$ cat config.mk
export PLATFORM = ihp-sg13g2
export DESIGN_NAME = lift_call_scheduler_flat
export DESIGN_NICKNAME = d
export VERILOG_FILES = /design/src/rtl/lift_call_scheduler_if.sv /design/src/rtl/lift_call_scheduler.sv /design/src/flat_wrapper.sv
export SDC_FILE = /design/constraint.sdc
export NUM_CORES = 1
export LEC_CHECK = 0
export ABC_AREA = 1
export BUFFER_PORTS_ARGS = -buffer_cell sg13g2_buf_2
export CORE_ASPECT_RATIO = 0.9
export CORE_MARGIN = 20
export CORE_UTILIZATION = 40
export DETAILED_ROUTE_END_ITERATION = 12
export HOLD_SLACK_MARGIN = 0.05
export PLACE_DENSITY = 0.68
export SYNTH_ARGS = -nofsm -noshare
export SYNTH_HDL_FRONTEND = slang
export SYNTH_SLANG_ARGS = --single-unit
$ cat constraint.sdc
create_clock -name clk -period 1.5 [get_ports clk]
set_input_delay 0.3 -clock clk [delete_from_list [all_inputs] [get_ports clk]]
set_output_delay 0.3 -clock clk [all_outputs]
set_load 0.01 [all_outputs]
$ cat src/rtl/lift_call_scheduler_if.sv
// Request/status bundle between the call panels, the scheduler and the display/motor layer.
// The master drives the button requests; the slave (scheduler) drives the car status.
interface lift_call_scheduler_if #(
  parameter int N_FLOORS = 8,
  parameter int FLOOR_W  = 3
);
  logic                cab_valid;
  logic [FLOOR_W-1:0]  cab_floor;
  logic                hall_valid;
  logic [FLOOR_W-1:0]  hall_floor;
  logic [FLOOR_W-1:0]  car_floor_o;
  logic [1:0]          dir_o;
  logic                moving_o;
  logic                door_open_o;
  logic                busy_o;
  logic [N_FLOORS-1:0] pending_o;

  modport master (
    output cab_valid, cab_floor, hall_valid, hall_floor,
    input  car_floor_o, dir_o, moving_o, door_open_o, busy_o, pending_o
  );

  modport slave (
    input  cab_valid, cab_floor, hall_valid, hall_floor,
    output car_floor_o, dir_o, moving_o, door_open_o, busy_o, pending_o
  );
endinterface

$ cat src/rtl/lift_call_scheduler.sv
// Collective (SCAN) call scheduler for a single lift car: latches calls, picks direction,
// steps the car floor by floor and holds the door for a fixed dwell.
module lift_call_scheduler #(
  parameter int N_FLOORS   = 8,
  parameter int FLOOR_W    = 3,
  parameter int TRAVEL_CYC = 4,
  parameter int DOOR_CYC   = 6
) (
  input  logic                  clk,
  input  logic                  rst,
  lift_call_scheduler_if.slave  bus
);

  localparam logic [1:0] DIR_NONE = 2'b00;
  localparam logic [1:0] DIR_UP   = 2'b01;
  localparam logic [1:0] DIR_DN   = 2'b10;
  localparam int TW = (TRAVEL_CYC > 1) ? $clog2(TRAVEL_CYC) : 1;
  localparam int DW = (DOOR_CYC > 1) ? $clog2(DOOR_CYC) : 1;
  localparam logic [TW-1:0] TRAVEL_LAST = TW'(TRAVEL_CYC - 1);
  localparam logic [DW-1:0] DOOR_LAST   = DW'(DOOR_CYC - 1);
  localparam logic [N_FLOORS-1:0] BIT0  = N_FLOORS'(1);

  typedef enum logic [1:0] {ST_IDLE = 2'd0, ST_MOVE = 2'd1, ST_DOOR = 2'd2} state_t;

  state_t              r_state,   w_state_nxt;
  logic [N_FLOORS-1:0] r_pending, w_pending_nxt, w_set, w_clr;
  logic [FLOOR_W-1:0]  r_floor,   w_floor_nxt, w_step_floor;
  logic [1:0]          r_dir,     w_dir_nxt, w_pick;
  logic [TW-1:0]       r_travel,  w_travel_nxt;
  logic [DW-1:0]       r_dwell,   w_dwell_nxt;
  logic                r_moving, r_door, r_busy;
  logic                w_here, w_above, w_below, w_arrive_hit, w_ahead_of_step;
  logic                w_cab_absorb, w_hall_absorb;

  function automatic logic f_any_above(input logic [N_FLOORS-1:0] pend, input logic [FLOOR_W-1:0] fl);
    logic r;
    r = 1'b0;
    for (int i = 0; i < N_FLOORS; i++) r = r | (pend[i] & (i > int'(fl)));
    return r;
  endfunction

  function automatic logic f_any_below(input logic [N_FLOORS-1:0] pend, input logic [FLOOR_W-1:0] fl);
    logic r;
    r = 1'b0;
    for (int i = 0; i < N_FLOORS; i++) r = r | (pend[i] & (i < int'(fl)));
    return r;
  endfunction

  // Nearest pending floor wins; N_FLOORS acts as "no call on this side", equal distance goes up.
  function automatic logic [1:0] f_pick_dir(input logic [N_FLOORS-1:0] pend, input logic [FLOOR_W-1:0] fl);
    int d_up;
    int d_dn;
    d_up = N_FLOORS;
    d_dn = N_FLOORS;
    for (int i = 0; i < N_FLOORS; i++) begin
      if (pend[i] && (i > int'(fl)) && ((i - int'(fl)) < d_up)) d_up = i - int'(fl);
      else if (pend[i] && (i < int'(fl)) && ((int'(fl) - i) < d_dn)) d_dn = int'(fl) - i;
      else d_up = d_up;
    end
    if ((d_up == N_FLOORS) && (d_dn == N_FLOORS)) return DIR_NONE;
    else if (d_up <= d_dn) return DIR_UP;
    else return DIR_DN;
  endfunction

  assign w_here          = r_pending[r_floor];
  assign w_above         = f_any_above(r_pending, r_floor);
  assign w_below         = f_any_below(r_pending, r_floor);
  assign w_pick          = f_pick_dir(r_pending, r_floor);
  assign w_step_floor    = (r_dir == DIR_DN) ? (r_floor - FLOOR_W'(1)) : (r_floor + FLOOR_W'(1));
  assign w_ahead_of_step = (r_dir == DIR_DN) ? f_any_below(r_pending, w_step_floor)
                                             : f_any_above(r_pending, w_step_floor);
  assign w_cab_absorb    = (r_state == ST_DOOR) && (bus.cab_floor == r_floor);
  assign w_hall_absorb   = (r_state == ST_DOOR) && (bus.hall_floor == r_floor);

  // Request capture mask and next-floor hit (out-of-range floors match no bit).
  always_comb begin
    w_set        = '0;
    w_arrive_hit = 1'b0;
    for (int i = 0; i < N_FLOORS; i++) begin
      w_set[i] = (bus.cab_valid  && (int'(bus.cab_floor)  == i) && !w_cab_absorb) ||
                 (bus.hall_valid && (int'(bus.hall_floor) == i) && !w_hall_absorb);
      w_arrive_hit = w_arrive_hit | (r_pending[i] & (int'(w_step_floor) == i));
    end
  end

  // Next-state, motion and timer decisions.
  always_comb begin
    w_state_nxt  = r_state;
    w_floor_nxt  = r_floor;
    w_dir_nxt    = r_dir;
    w_travel_nxt = r_travel;
    w_dwell_nxt  = r_dwell;
    w_clr        = '0;
    case (r_state)
      ST_IDLE: begin
        w_dir_nxt    = DIR_NONE;
        w_travel_nxt = '0;
        w_dwell_nxt  = '0;
        if (w_here) begin
          w_state_nxt = ST_DOOR;
          w_clr       = BIT0 << r_floor;
        end else if (w_pick != DIR_NONE) begin
          w_state_nxt = ST_MOVE;
          w_dir_nxt   = w_pick;
        end else begin
          w_state_nxt = ST_IDLE;
        end
      end
      ST_MOVE: begin
        if (r_travel == TRAVEL_LAST) begin
          w_travel_nxt = '0;
          w_floor_nxt  = w_step_floor;
          if (w_arrive_hit) begin
            w_state_nxt = ST_DOOR;
            w_dwell_nxt = '0;
            w_clr       = BIT0 << w_step_floor;
          end else if (w_ahead_of_step) begin
            w_state_nxt = ST_MOVE;
          end else begin
            w_state_nxt = ST_IDLE;
            w_dir_nxt   = DIR_NONE;
          end
        end else begin
          w_travel_nxt = r_travel + TW'(1);
        end
      end
      ST_DOOR: begin
        if (r_dwell == DOOR_LAST) begin
          w_dwell_nxt  = '0;
          w_travel_nxt = '0;
          if (((r_dir == DIR_UP) && w_above) || ((r_dir == DIR_DN) && w_below)) begin
            w_state_nxt = ST_MOVE;
          end else if ((r_dir == DIR_UP) && w_below) begin
            w_state_nxt = ST_MOVE;
            w_dir_nxt   = DIR_DN;
          end else if ((r_dir == DIR_DN) && w_above) begin
            w_state_nxt = ST_MOVE;
            w_dir_nxt   = DIR_UP;
          end else if ((r_dir == DIR_NONE) && (w_pick != DIR_NONE)) begin
            w_state_nxt = ST_MOVE;
            w_dir_nxt   = w_pick;
          end else if (w_here) begin
            w_state_nxt = ST_DOOR;
            w_clr       = BIT0 << r_floor;
          end else begin
            w_state_nxt = ST_IDLE;
            w_dir_nxt   = DIR_NONE;
          end
        end else begin
          w_dwell_nxt = r_dwell + DW'(1);
        end
      end
      default: begin
        w_state_nxt  = ST_IDLE;
        w_dir_nxt    = DIR_NONE;
        w_travel_nxt = '0;
        w_dwell_nxt  = '0;
      end
    endcase
    w_pending_nxt = (r_pending | w_set) & ~w_clr;
  end

  // State, datapath and registered status outputs.
  always_ff @(posedge clk or posedge rst) begin
    if (rst) begin
      r_state   <= ST_IDLE;
      r_pending <= '0;
      r_floor   <= '0;
      r_dir     <= DIR_NONE;
      r_travel  <= '0;
      r_dwell   <= '0;
      r_moving  <= 1'b0;
      r_door    <= 1'b0;
      r_busy    <= 1'b0;
    end else begin
      r_state   <= w_state_nxt;
      r_pending <= w_pending_nxt;
      r_floor   <= w_floor_nxt;
      r_dir     <= w_dir_nxt;
      r_travel  <= w_travel_nxt;
      r_dwell   <= w_dwell_nxt;
      r_moving  <= (w_state_nxt == ST_MOVE);
      r_door    <= (w_state_nxt == ST_DOOR);
      r_busy    <= (w_state_nxt != ST_IDLE) | (|w_pending_nxt);
    end
  end

  assign bus.car_floor_o = r_floor;
  assign bus.dir_o       = r_dir;
  assign bus.moving_o    = r_moving;
  assign bus.door_open_o = r_door;
  assign bus.busy_o      = r_busy;
  assign bus.pending_o   = r_pending;

endmodule

$ cat src/flat_wrapper.sv
// flat-port wrapper written by rule: the top's interface ports become plain ports
module lift_call_scheduler_flat 
#(
  parameter int N_FLOORS   = 8,
  parameter int FLOOR_W    = 3,
  parameter int TRAVEL_CYC = 4,
  parameter int DOOR_CYC   = 6
)
  (clk, rst, bus_cab_valid, bus_cab_floor, bus_hall_valid, bus_hall_floor, bus_car_floor_o, bus_dir_o, bus_moving_o, bus_door_open_o, bus_busy_o, bus_pending_o);
  lift_call_scheduler_if #(.N_FLOORS(N_FLOORS), .FLOOR_W(FLOOR_W)) bus_i ();
  input  logic clk;
  input  logic rst;
  input wire logic [$bits(bus_i.cab_valid)-1:0] bus_cab_valid;
  input wire logic [$bits(bus_i.cab_floor)-1:0] bus_cab_floor;
  input wire logic [$bits(bus_i.hall_valid)-1:0] bus_hall_valid;
  input wire logic [$bits(bus_i.hall_floor)-1:0] bus_hall_floor;
  output wire logic [$bits(bus_i.car_floor_o)-1:0] bus_car_floor_o;
  output wire logic [$bits(bus_i.dir_o)-1:0] bus_dir_o;
  output wire logic [$bits(bus_i.moving_o)-1:0] bus_moving_o;
  output wire logic [$bits(bus_i.door_open_o)-1:0] bus_door_open_o;
  output wire logic [$bits(bus_i.busy_o)-1:0] bus_busy_o;
  output wire logic [$bits(bus_i.pending_o)-1:0] bus_pending_o;
  assign bus_i.cab_valid = bus_cab_valid;
  assign bus_i.cab_floor = bus_cab_floor;
  assign bus_i.hall_valid = bus_hall_valid;
  assign bus_i.hall_floor = bus_hall_floor;
  assign bus_car_floor_o = bus_i.car_floor_o;
  assign bus_dir_o = bus_i.dir_o;
  assign bus_moving_o = bus_i.moving_o;
  assign bus_door_open_o = bus_i.door_open_o;
  assign bus_busy_o = bus_i.busy_o;
  assign bus_pending_o = bus_i.pending_o;
  lift_call_scheduler #(.N_FLOORS(N_FLOORS), .FLOOR_W(FLOOR_W), .TRAVEL_CYC(TRAVEL_CYC), .DOOR_CYC(DOOR_CYC)) u_core (.clk(clk), .rst(rst), .bus(bus_i));
endmodule
==> results.sh, run 1 <==
export IMPL_antenna_left=0
export IMPL_ir_worst_vdd_uv=16600
export IMPL_portBuffers=25
export IMPL_rsz0062_at_grt="true"
export IMPL_gp_congestion=0.541
export IMPL_path_delay_family="simple AND/OR/NAND/NOR gates"
export IMPL_drc=0
export IMPL_multi_input_area_um2=3050
export IMPL_fp_dieH_um=138
export IMPL_post_drt_wl_per_cell_um=20.8
export IMPL_final_seq_area_um2=1030
export IMPL_die_x_um=149
export IMPL_holdPathStages=2
export IMPL_cap_violations=0
export IMPL_setup_worst_path_class="reg2reg"
export IMPL_clock_path_buffers=2
export IMPL_clk_pin_slew_ns=0.05
export IMPL_drv_slew=0
export IMPL_cp_end_kind="flip-flop"
export IMPL_synth_seq_area_share=0.242
export IMPL_num_vias=3342
export IMPL_cts_sinks=21
export IMPL_grt_pass1_vias=3159
export IMPL_setup_viol=13
export IMPL_antenna_found_initial=0
export IMPL_syn_cell_area_um2=4250
export IMPL_fin_crit_sh=1.15
export IMPL_critPathLaunchType="flip-flop"
export IMPL_cp_required_ns=1.58
export IMPL_post_route_util=0.583
export IMPL_avgSynthCellArea_um2=10.3
export IMPL_clock_latency_ns=0.20
export IMPL_ys_ff_latch=21
export IMPL_n_fill_cell=619
export IMPL_worstPathCellList="buf_1 -> inv_2 -> xnor2_1 -> buf_1 -> buf_1 -> nand2_1 -> a21oi_1 -> nand2b_1 -> nand2_1 -> nor2_1 -> nand2_1 -> nand2_2 -> nand2b_2 -> nand2_2 -> nand3_1 -> nor3_2 -> nand3_1"
export IMPL_start_util=0.416
export IMPL_cp_arrival_ns=1.81
export IMPL_max_slew_margin=0.864
export IMPL_final_cells=596
export IMPL_viasPerCell=5.61
export IMPL_dp_slack_ns=-0.231
export IMPL_drive_gt1_frac=0.220
export IMPL_h_tree_depth=2
export IMPL_cp_depth=17
export IMPL_drt_iter0_markers=226
export IMPL_firstDrtPassIters=4
export IMPL_reg2regPathDepth=17
export IMPL_root_buffer="buf_4"
export IMPL_critPathSlowestCell="dfrbpq_2"
export IMPL_max_stage_delay_ns=0.22
export IMPL_post_dp_hpwl_mm=9.65
export IMPL_p_leak_uw=0.291
export IMPL_diodes=0
export IMPL_tightest_slew_ns=0.341
export IMPL_status="finished, violations left"
export IMPL_hold_violations=0
export IMPL_max_freq_mhz=577
export IMPL_place_inst=562
export IMPL_grtUsageTotal=0.0800
export IMPL_hold_buffers=0
export IMPL_grt_pass1_wl_mm=19.2
export IMPL_syn_nets=424
export IMPL_nWellTaps=0
export IMPL_netlist_instances=414
export IMPL_powerDensity_nw_per_um2=980
export IMPL_total_power_uw=5840
export IMPL_drv_fanout=0
export IMPL_die_area_um2=20500
export IMPL_synthToLayoutAreaGrowth_pct=40.2
export IMPL_row_count=25
export IMPL_ys_types=31
export IMPL_hold_ws_ns=0.311
export IMPL_nNetsFinal=605
export IMPL_crit_buf_inv=4
export IMPL_fin_ws_ns=-0.232
export IMPL_wl_mm=12.4
export IMPL_yosys_warnings=1
export IMPL_period_minus_slack_ns=1.73
export IMPL_path_max_fanout=5
export IMPL_coreArea_um2=10200
export IMPL_cts_tree="done"
export IMPL_io_pin_count=26
export IMPL_violations="setup timing"
export IMPL_clock_skew_ns=0.0111
export IMPL_grt_ovfl_total=0
export IMPL_grt_start_max_net_pins=9
export IMPL_cts_made_buffers=5
export IMPL_min_path_type="reg2reg"
tightest hold or removal path, stage by stage, from the launching register on:
cell and delay (ns):
dfrbpq_1 0.19, nor2_1 0.06, nor2_1 0.03
kinds of logic (layout without fill, tap and decap cells):
family          count (synthesis)  count (layout)  synth area share
xor+xnor                        8               8            0.0274
compound gates                 48              48             0.109
buf+inv                        63             245            0.0970
flops                          21              21             0.242
simple gates                  274             274             0.524
per-stage QoR:
stage                     area, um2  setup TNS, ns
after detailed placement       5360          -1.31
final                          5950          -1.34
after floorplan                4260        -0.0642
after global routing           5950          -3.03
after CTS                      5800         -0.671
after global placement         5360         -0.948
final cells by class:
cell class                 instances  share of cell area
timing repair buffer             180               0.243
sequential                        21               0.174
clock inverter                     3             0.00274
inverter                          57              0.0555
clock buffer                       5              0.0122
multi-input combinational        330               0.513
flip-flops by register name (all words and copies together), names as in the netlist:
register,cells
u_core.r_dwell,3
u_core.bus.dir_o,2
u_core.r_travel,2
u_core.bus.car_floor_o,3
u_core.bus.door_open_o,1
u_core.bus.pending_o,8
u_core.bus.moving_o,1
u_core.bus.busy_o,1
synthesized netlist by cell type:
cell type / count / area share
a221oi_1: 2 / 0.0068
and2_1: 3 / 0.0064
a21o_1: 1 / 0.0030
nor2_2: 2 / 0.0051
a21oi_2: 1 / 0.0034
buf_2: 1 / 0.0021
buf_8: 1 / 0.0056
xnor2_1: 7 / 0.024
nand2_2: 6 / 0.015
a22oi_1: 4 / 0.010
inv_1: 56 / 0.072
nor2_1: 69 / 0.12
nand2b_1: 16 / 0.034
nand4_1: 3 / 0.0077
o21ai_1: 16 / 0.034
xor2_1: 1 / 0.0034
or2_1: 1 / 0.0021
nor3_1: 32 / 0.068
nor3_2: 1 / 0.0038
buf_1: 3 / 0.0051
nor2b_1: 8 / 0.017
nand2b_2: 1 / 0.0034
nand3_1: 23 / 0.049
dfrbpq_1: 21 / 0.24
inv_2: 1 / 0.0017
nand2_1: 102 / 0.17
nor2b_2: 1 / 0.0030
nor4_1: 4 / 0.010
a21oi_1: 24 / 0.051
nand3b_1: 2 / 0.0060
buf_16: 1 / 0.011
cells in the final DEF (no fill, tap or decap), types with 3 or more instances in the layout:
cell type / n
buf_4: 7
dfrbpq_1: 18
nor3_2: 8
nand4_1: 3
xnor2_1: 7
dfrbpq_2: 3
a21oi_2: 7
a22oi_1: 4
nand2b_1: 15
buf_8: 3
inv_2: 8
nor2_1: 57
nor3_1: 25
nand2_2: 28
inv_1: 51
nand2_1: 80
o21ai_1: 16
nor2_2: 14
a21oi_1: 18
nor2b_1: 5
buf_1: 132
buf_2: 43
nand3_1: 23
nor2b_2: 4
routing by layer:
metal / up-vias / track usage / routed length [um]
Metal1: 1711 / - / -
Metal3: 142 / 0.127 / 5380
Metal2: 1489 / 0.201 / 6070
Metal5: - / 0 / 0
Metal4: 0 / 0 / 962
report_power, final:
part / total [uW] / internal [uW] / switching (uW)
clock: 273 / 129 / 143
combinational: 4340 / 1840 / 2500
sequential: 1220 / 1070 / 147
total: 5840 / 3040 / 2790
path summary, 6_finish.rpt:
path	from	end	slack, ns
worst max-delay path	u_core.bus.car_floor_o[1]	u_core.bus.busy_o	-0.23
worst min-delay path	u_core.r_travel[1]	u_core.r_travel[1]	0.31
worst max register to register	u_core.bus.car_floor_o[1]	u_core.bus.busy_o	-0.23
worst min register to register	u_core.r_travel[1]	u_core.r_travel[1]	0.31
max in group asynchronous	rst	u_core.bus.moving_o	0.78
min in group asynchronous	rst	u_core.bus.pending_o[1]	0.46
repair_timing:
| item | in CTS | in global routing |
|---|---|---|
| pin swaps | 24 | 18 |
| setup buffers | 30 | 5 |
| setup endpoints to repair | 16 | 16 |
| gates resized for setup | 38 | 35 |
Power figures use the tool's default switching activity.
==> run 2: changes to the inputs <==
Settings changed: GPL_TIMING_DRIVEN set to 0, SKIP_LAST_GASP set to 1.
==> results.sh, run 2 (synthesis results as in run 1) <==
export IMPL_max_freq_mhz=543
export IMPL_worstPathCellList="buf_2 -> nand2_2 -> inv_2 -> nor2_2 -> nor3_2 -> o21ai_1 -> a21oi_2 -> nand2_2 -> a22oi_1 -> nand2_2 -> buf_1 -> inv_2 -> nand2_1 -> nand2_1 -> nand2_1 -> nor2_1 -> nand3_1"
export IMPL_clk_pin_slew_ns=0.05
export IMPL_cp_required_ns=1.57
export IMPL_wl_mm=11.4
export IMPL_max_slew_margin=0.900
export IMPL_ir_worst_vdd_uv=21400
export IMPL_clock_latency_ns=0.20
export IMPL_viasPerCell=6.06
export IMPL_tightest_slew_ns=0.252
export IMPL_cts_tree="done"
export IMPL_drv_fanout=0
export IMPL_row_count=25
export IMPL_diodes=0
export IMPL_cap_violations=0
export IMPL_path_max_fanout=4
export IMPL_violations="setup timing"
export IMPL_nNetsFinal=513
export IMPL_place_inst=448
export IMPL_synthToLayoutAreaGrowth_pct=23.7
export IMPL_largest_register_ffs=8
export IMPL_rsz0062_at_grt="true"
export IMPL_drc=0
export IMPL_clock_path_buffers=2
export IMPL_setup_worst_path_class="reg2reg"
export IMPL_n_fill_cell=646
export IMPL_cts_made_buffers=5
export IMPL_num_vias=3055
export IMPL_firstDrtPassIters=4
export IMPL_antenna_left=0
export IMPL_grt_pass1_wl_mm=17.6
export IMPL_critPathSlowestCell="dfrbpq_2"
export IMPL_fin_crit_sh=1.23
export IMPL_cts_sinks=21
export IMPL_grt_start_max_net_pins=9
export IMPL_drt_iter0_markers=232
export IMPL_root_buffer="buf_4"
export IMPL_io_pin_count=26
export IMPL_fp_dieH_um=138
export IMPL_final_cells=504
export IMPL_p_leak_uw=0.330
export IMPL_mostFrequentLayoutCell="nand2_1"
export IMPL_min_path_type="reg2reg"
export IMPL_status="finished, violations left"
export IMPL_setup_viol=16
export IMPL_portBuffers=25
export IMPL_clock_skew_ns=0.00979
export IMPL_die_x_um=149
export IMPL_max_stage_delay_ns=0.23
export IMPL_dpl_cell_area_um2=4550
export IMPL_post_drt_wl_per_cell_um=22.7
export IMPL_holdPathStages=2
export IMPL_die_area_um2=20500
export IMPL_stdcell_area_um2=5250
export IMPL_fin_ws_ns=-0.343
export IMPL_layout_common_cells="90 x nand2_1, 52 x nor2_1, 51 x buf_1, 50 x inv_1, 31 x buf_2"
export IMPL_antenna_found_initial=0
export IMPL_post_route_util=0.514
export IMPL_period_minus_slack_ns=1.84
export IMPL_coreArea_um2=10200
export IMPL_gp_congestion=0.473
export IMPL_hold_ws_ns=0.310
export IMPL_grt_ovfl_total=0
export IMPL_h_tree_depth=2
export IMPL_reg2regPathDepth=17
export IMPL_drive_gt1_frac=0.220
export IMPL_hold_violations=0
export IMPL_cp_arrival_ns=1.91
export IMPL_post_dp_hpwl_mm=8.41
export IMPL_hold_buffers=0
export IMPL_critPathLaunchType="flip-flop"
export IMPL_nWellTaps=0
export IMPL_grt_pass1_vias=2887
export IMPL_drv_slew=0
export IMPL_start_util=0.416
export IMPL_cp_end_kind="flip-flop"
export IMPL_grtUsageTotal=0.0744
export IMPL_powerDensity_nw_per_um2=1000
export IMPL_dp_slack_ns=-0.653
==> run 2: metrics by stage <==
| stage | TNS [ns] | power, uW |
|---|---|---|
| finish | -2.79 | 5260 |
| global route | -4.98 | 5680 |
| CTS | -1.55 | 4960 |
| detailed placement | -6.79 | 4180 |
| global placement | -3.26 | 4110 |
| floorplan | -0.0642 | 3380 |
==> run 2: worst max-delay path: cells and delay by family, from the launching register on <==
family,cells,cell delay (ns)
AOI/OAI and AO/OA,3,0.40
buffers and inverters,4,0.29
DFF,1,0.23
and+or+nand+nor,10,0.78
==> run 2: cell type report <==
cell class / instances / area (um2) / area share
plain buffers: 6 / 99.8 / 0.0190
clock buffers: 5 / 72.6 / 0.0138
clock inverters: 3 / 16.3 / 0.00311
inverters: 57 / 332 / 0.0632
multi-input cells: 330 / 3000 / 0.571
flip-flops and latches: 21 / 1040 / 0.197
repair buffers: 82 / 697 / 0.133
==> run 2: report_power, final <==
| group | total (uW) | internal [uW] | switching (uW) |
|---|---|---|---|
| Combinational | 3710 | 1490 | 2220 |
| Clock | 266 | 129 | 136 |
| Sequential | 1290 | 1080 | 213 |
==> run 2: what timing repair did <==
item	in CTS	in global routing
setup endpoints to repair	16	16
setup buffers	34	15
gates resized for setup	44	25
pin swaps	26	26
==> run 2: path summary, 6_finish.rpt <==
| path | startpoint | end | slack (ns) |
|---|---|---|---|
| max reg2reg | u_core.bus.car_floor_o[1] | u_core.bus.busy_o | -0.34 |
| max | u_core.bus.car_floor_o[1] | u_core.bus.busy_o | -0.34 |
| min in group asynchronous | rst | u_core.bus.car_floor_o[2] | 0.47 |
| max in group asynchronous | rst | u_core.bus.pending_o[4] | 0.70 |
| min reg2reg | u_core.r_travel[1] | u_core.r_travel[1] | 0.31 |
| min | u_core.r_travel[1] | u_core.r_travel[1] | 0.31 |
==> run 2: metal layers <==
layer | up-vias | wire length (um) | global-route usage
Metal4 | 0 | 970 | 0.00200
Metal2 | 1399 | 5380 | 0.183
Metal5 | - | 0 | 0
Metal3 | 135 | 5080 | 0.120
Metal1 | 1521 | - | -
==> run 3: changes to the inputs <==
Settings changed: CORE_UTILIZATION 40 to 28, PLACE_DENSITY 0.68 to 0.53.
==> results.sh, run 3 (synthesis results as in run 1) <==
export IMPL_status="finished, violations left"
export IMPL_violations="setup timing"
export IMPL_fp_dieH_um=157
export IMPL_grt_start_max_net_pins=9
export IMPL_clock_skew_ns=0.00598
export IMPL_antenna_found_initial=0
export IMPL_drt_iter0_markers=147
export IMPL_place_inst=447
export IMPL_nNetsFinal=518
export IMPL_cp_required_ns=1.57
export IMPL_largest_register_ffs=8
export IMPL_max_freq_mhz=563
export IMPL_drive_gt1_frac=0.259
export IMPL_num_vias=2942
export IMPL_cp_arrival_ns=1.85
export IMPL_crit_buf_inv=4
export IMPL_dpl_cell_area_um2=4540
export IMPL_hold_ws_ns=0.313
export IMPL_row_count=30
export IMPL_grt_ovfl_total=0
export IMPL_wl_mm=11.6
export IMPL_stdcell_area_um2=5490
export IMPL_max_slew_margin=0.897
export IMPL_clock_path_buffers=2
export IMPL_die_x_um=170
export IMPL_fin_crit_sh=1.18
export IMPL_ir_worst_vdd_uv=19200
export IMPL_grt_pass1_wl_mm=17.7
export IMPL_fin_ws_ns=-0.275
export IMPL_viasPerCell=5.78
export IMPL_critPathSlowestCell="dfrbpq_2"
export IMPL_hold_buffers=0
export IMPL_gp_congestion=0.482
export IMPL_drc=0
export IMPL_path_delay_family="simple AND/OR/NAND/NOR gates"
export IMPL_root_buffer="buf_4"
export IMPL_worstPathCellList="buf_16 -> buf_16 -> inv_8 -> xnor2_1 -> buf_1 -> nand2_1 -> a21oi_1 -> nand2b_1 -> nand2_1 -> nor2_1 -> nand2_2 -> nand2_2 -> nand2b_2 -> nand2_1 -> nand3_1 -> nor3_2 -> nand3_1"
export IMPL_grt_pass1_vias=2848
export IMPL_clock_latency_ns=0.20
export IMPL_p_leak_uw=0.592
export IMPL_synthToLayoutAreaGrowth_pct=29.3
export IMPL_drv_slew=0
export IMPL_rsz0062_at_grt="true"
export IMPL_antenna_left=0
export IMPL_cts_tree="done"
export IMPL_setup_viol=13
export IMPL_tightest_slew_ns=0.259
export IMPL_path_max_fanout=8
export IMPL_cts_sinks=21
export IMPL_post_route_util=0.374
export IMPL_firstDrtPassIters=4
export IMPL_post_drt_wl_per_cell_um=22.9
export IMPL_nWellTaps=0
export IMPL_cts_made_buffers=5
export IMPL_layout_common_cells="83 x nand2_1, 53 x buf_1, 52 x nor2_1, 48 x inv_1, 29 x buf_2"
export IMPL_min_path_type="reg2reg"
export IMPL_critPathLaunchType="flip-flop"
export IMPL_cap_violations=0
export IMPL_period_minus_slack_ns=1.78
export IMPL_hold_violations=0
export IMPL_setup_worst_path_class="reg2reg"
export IMPL_io_pin_count=26
export IMPL_max_stage_delay_ns=0.24
export IMPL_cp_end_kind="flip-flop"
export IMPL_final_cells=509
export IMPL_h_tree_depth=2
export IMPL_portBuffers=25
export IMPL_start_util=0.289
export IMPL_drv_fanout=0
export IMPL_powerDensity_nw_per_um2=1010
export IMPL_worst_path_most_repeated_cell="nand2_1"
export IMPL_die_area_um2=26600
export IMPL_mostFrequentLayoutCell="nand2_1"
export IMPL_coreArea_um2=14700
export IMPL_post_dp_hpwl_mm=8.93
export IMPL_diodes=0
export IMPL_n_fill_cell=1019
export IMPL_clk_pin_slew_ns=0.05
export IMPL_grtUsageTotal=0.0586
==> run 3: changes by cell type in the layout (fill, tap and decap cells not counted), moves of 3 or more <==
| cell | before | now |
|---|---|---|
| nor2b_1 | 7 | 4 |
| buf_8 | 3 | 9 |
| dfrbpq_1 | 17 | 14 |
| nand2_2 | 18 | 25 |
| nor3_2 | 7 | 10 |
| nor2b_2 | 2 | 5 |
| nand2_1 | 90 | 83 |
| nor3_1 | 26 | 23 |
| dfrbpq_2 | 4 | 7 |
==> run 3: final timing paths <==
kind,from,to,slack [ns],cells past startpoint
max reg2reg,u_core.bus.car_floor_o[1],u_core.bus.busy_o,-0.28,17
max in group asynchronous,rst,u_core.bus.pending_o[5],0.83,3
min reg2reg,u_core.r_travel[0],u_core.r_travel[0],0.31,2
min in group asynchronous,rst,u_core.bus.dir_o[0],0.54,3
max,u_core.bus.car_floor_o[1],u_core.bus.busy_o,-0.28,17
min,u_core.r_travel[0],u_core.r_travel[0],0.31,2
==> run 3: per-stage QoR <==
step | setup WS, ns | power, uW | TNS [ns]
floorplan | -0.0358 | 3380 | -0.0642
global placement | -0.486 | 4200 | -4.14
detailed placement | -0.597 | 4230 | -5.69
CTS | -0.210 | 5210 | -1.03
global route | -0.399 | 6010 | -3.25
finish | -0.275 | 5560 | -1.58
==> run 3: cell type report <==
class                   count  area [um2]  share of cell area
clock buffers               5        72.6              0.0132
repair buffers             87         835               0.152
clock inverters             3        16.3             0.00297
plain buffers               6         116              0.0212
inverters                  57         354              0.0644
multi-input cells         330        3060               0.557
flip-flops and latches     21        1040               0.190
==> run 3: worst min-delay path, delay by kind of cell (launching register included) <==
kind            cells  cell delay (ns)
buf+inv             1             0.04
flops               1             0.18
compound gates      1             0.06
==> run 3: timing repair <==
action	CTS	global route
setup buffers	36	21
pin swaps	27	26
hold endpoints to repair	0	0
setup endpoints to repair	16	16
resized for setup	61	33
==> run 3: report_power, final <==
part           switching [uW]  total [uW]  internal, uW
Clock                     139         268           129
Sequential                214        1300          1090
Combinational            2290        4000          1710
Total                    2640        5560          2920
==> run 3: layer usage <==
layer	GRT usage	wire, um	vias to the layer above
Metal1	-	-	1529
Metal2	0.146	5820	1299
Metal5	0	43	-
Metal4	0.00211	677	2
Metal3	0.0933	5100	112
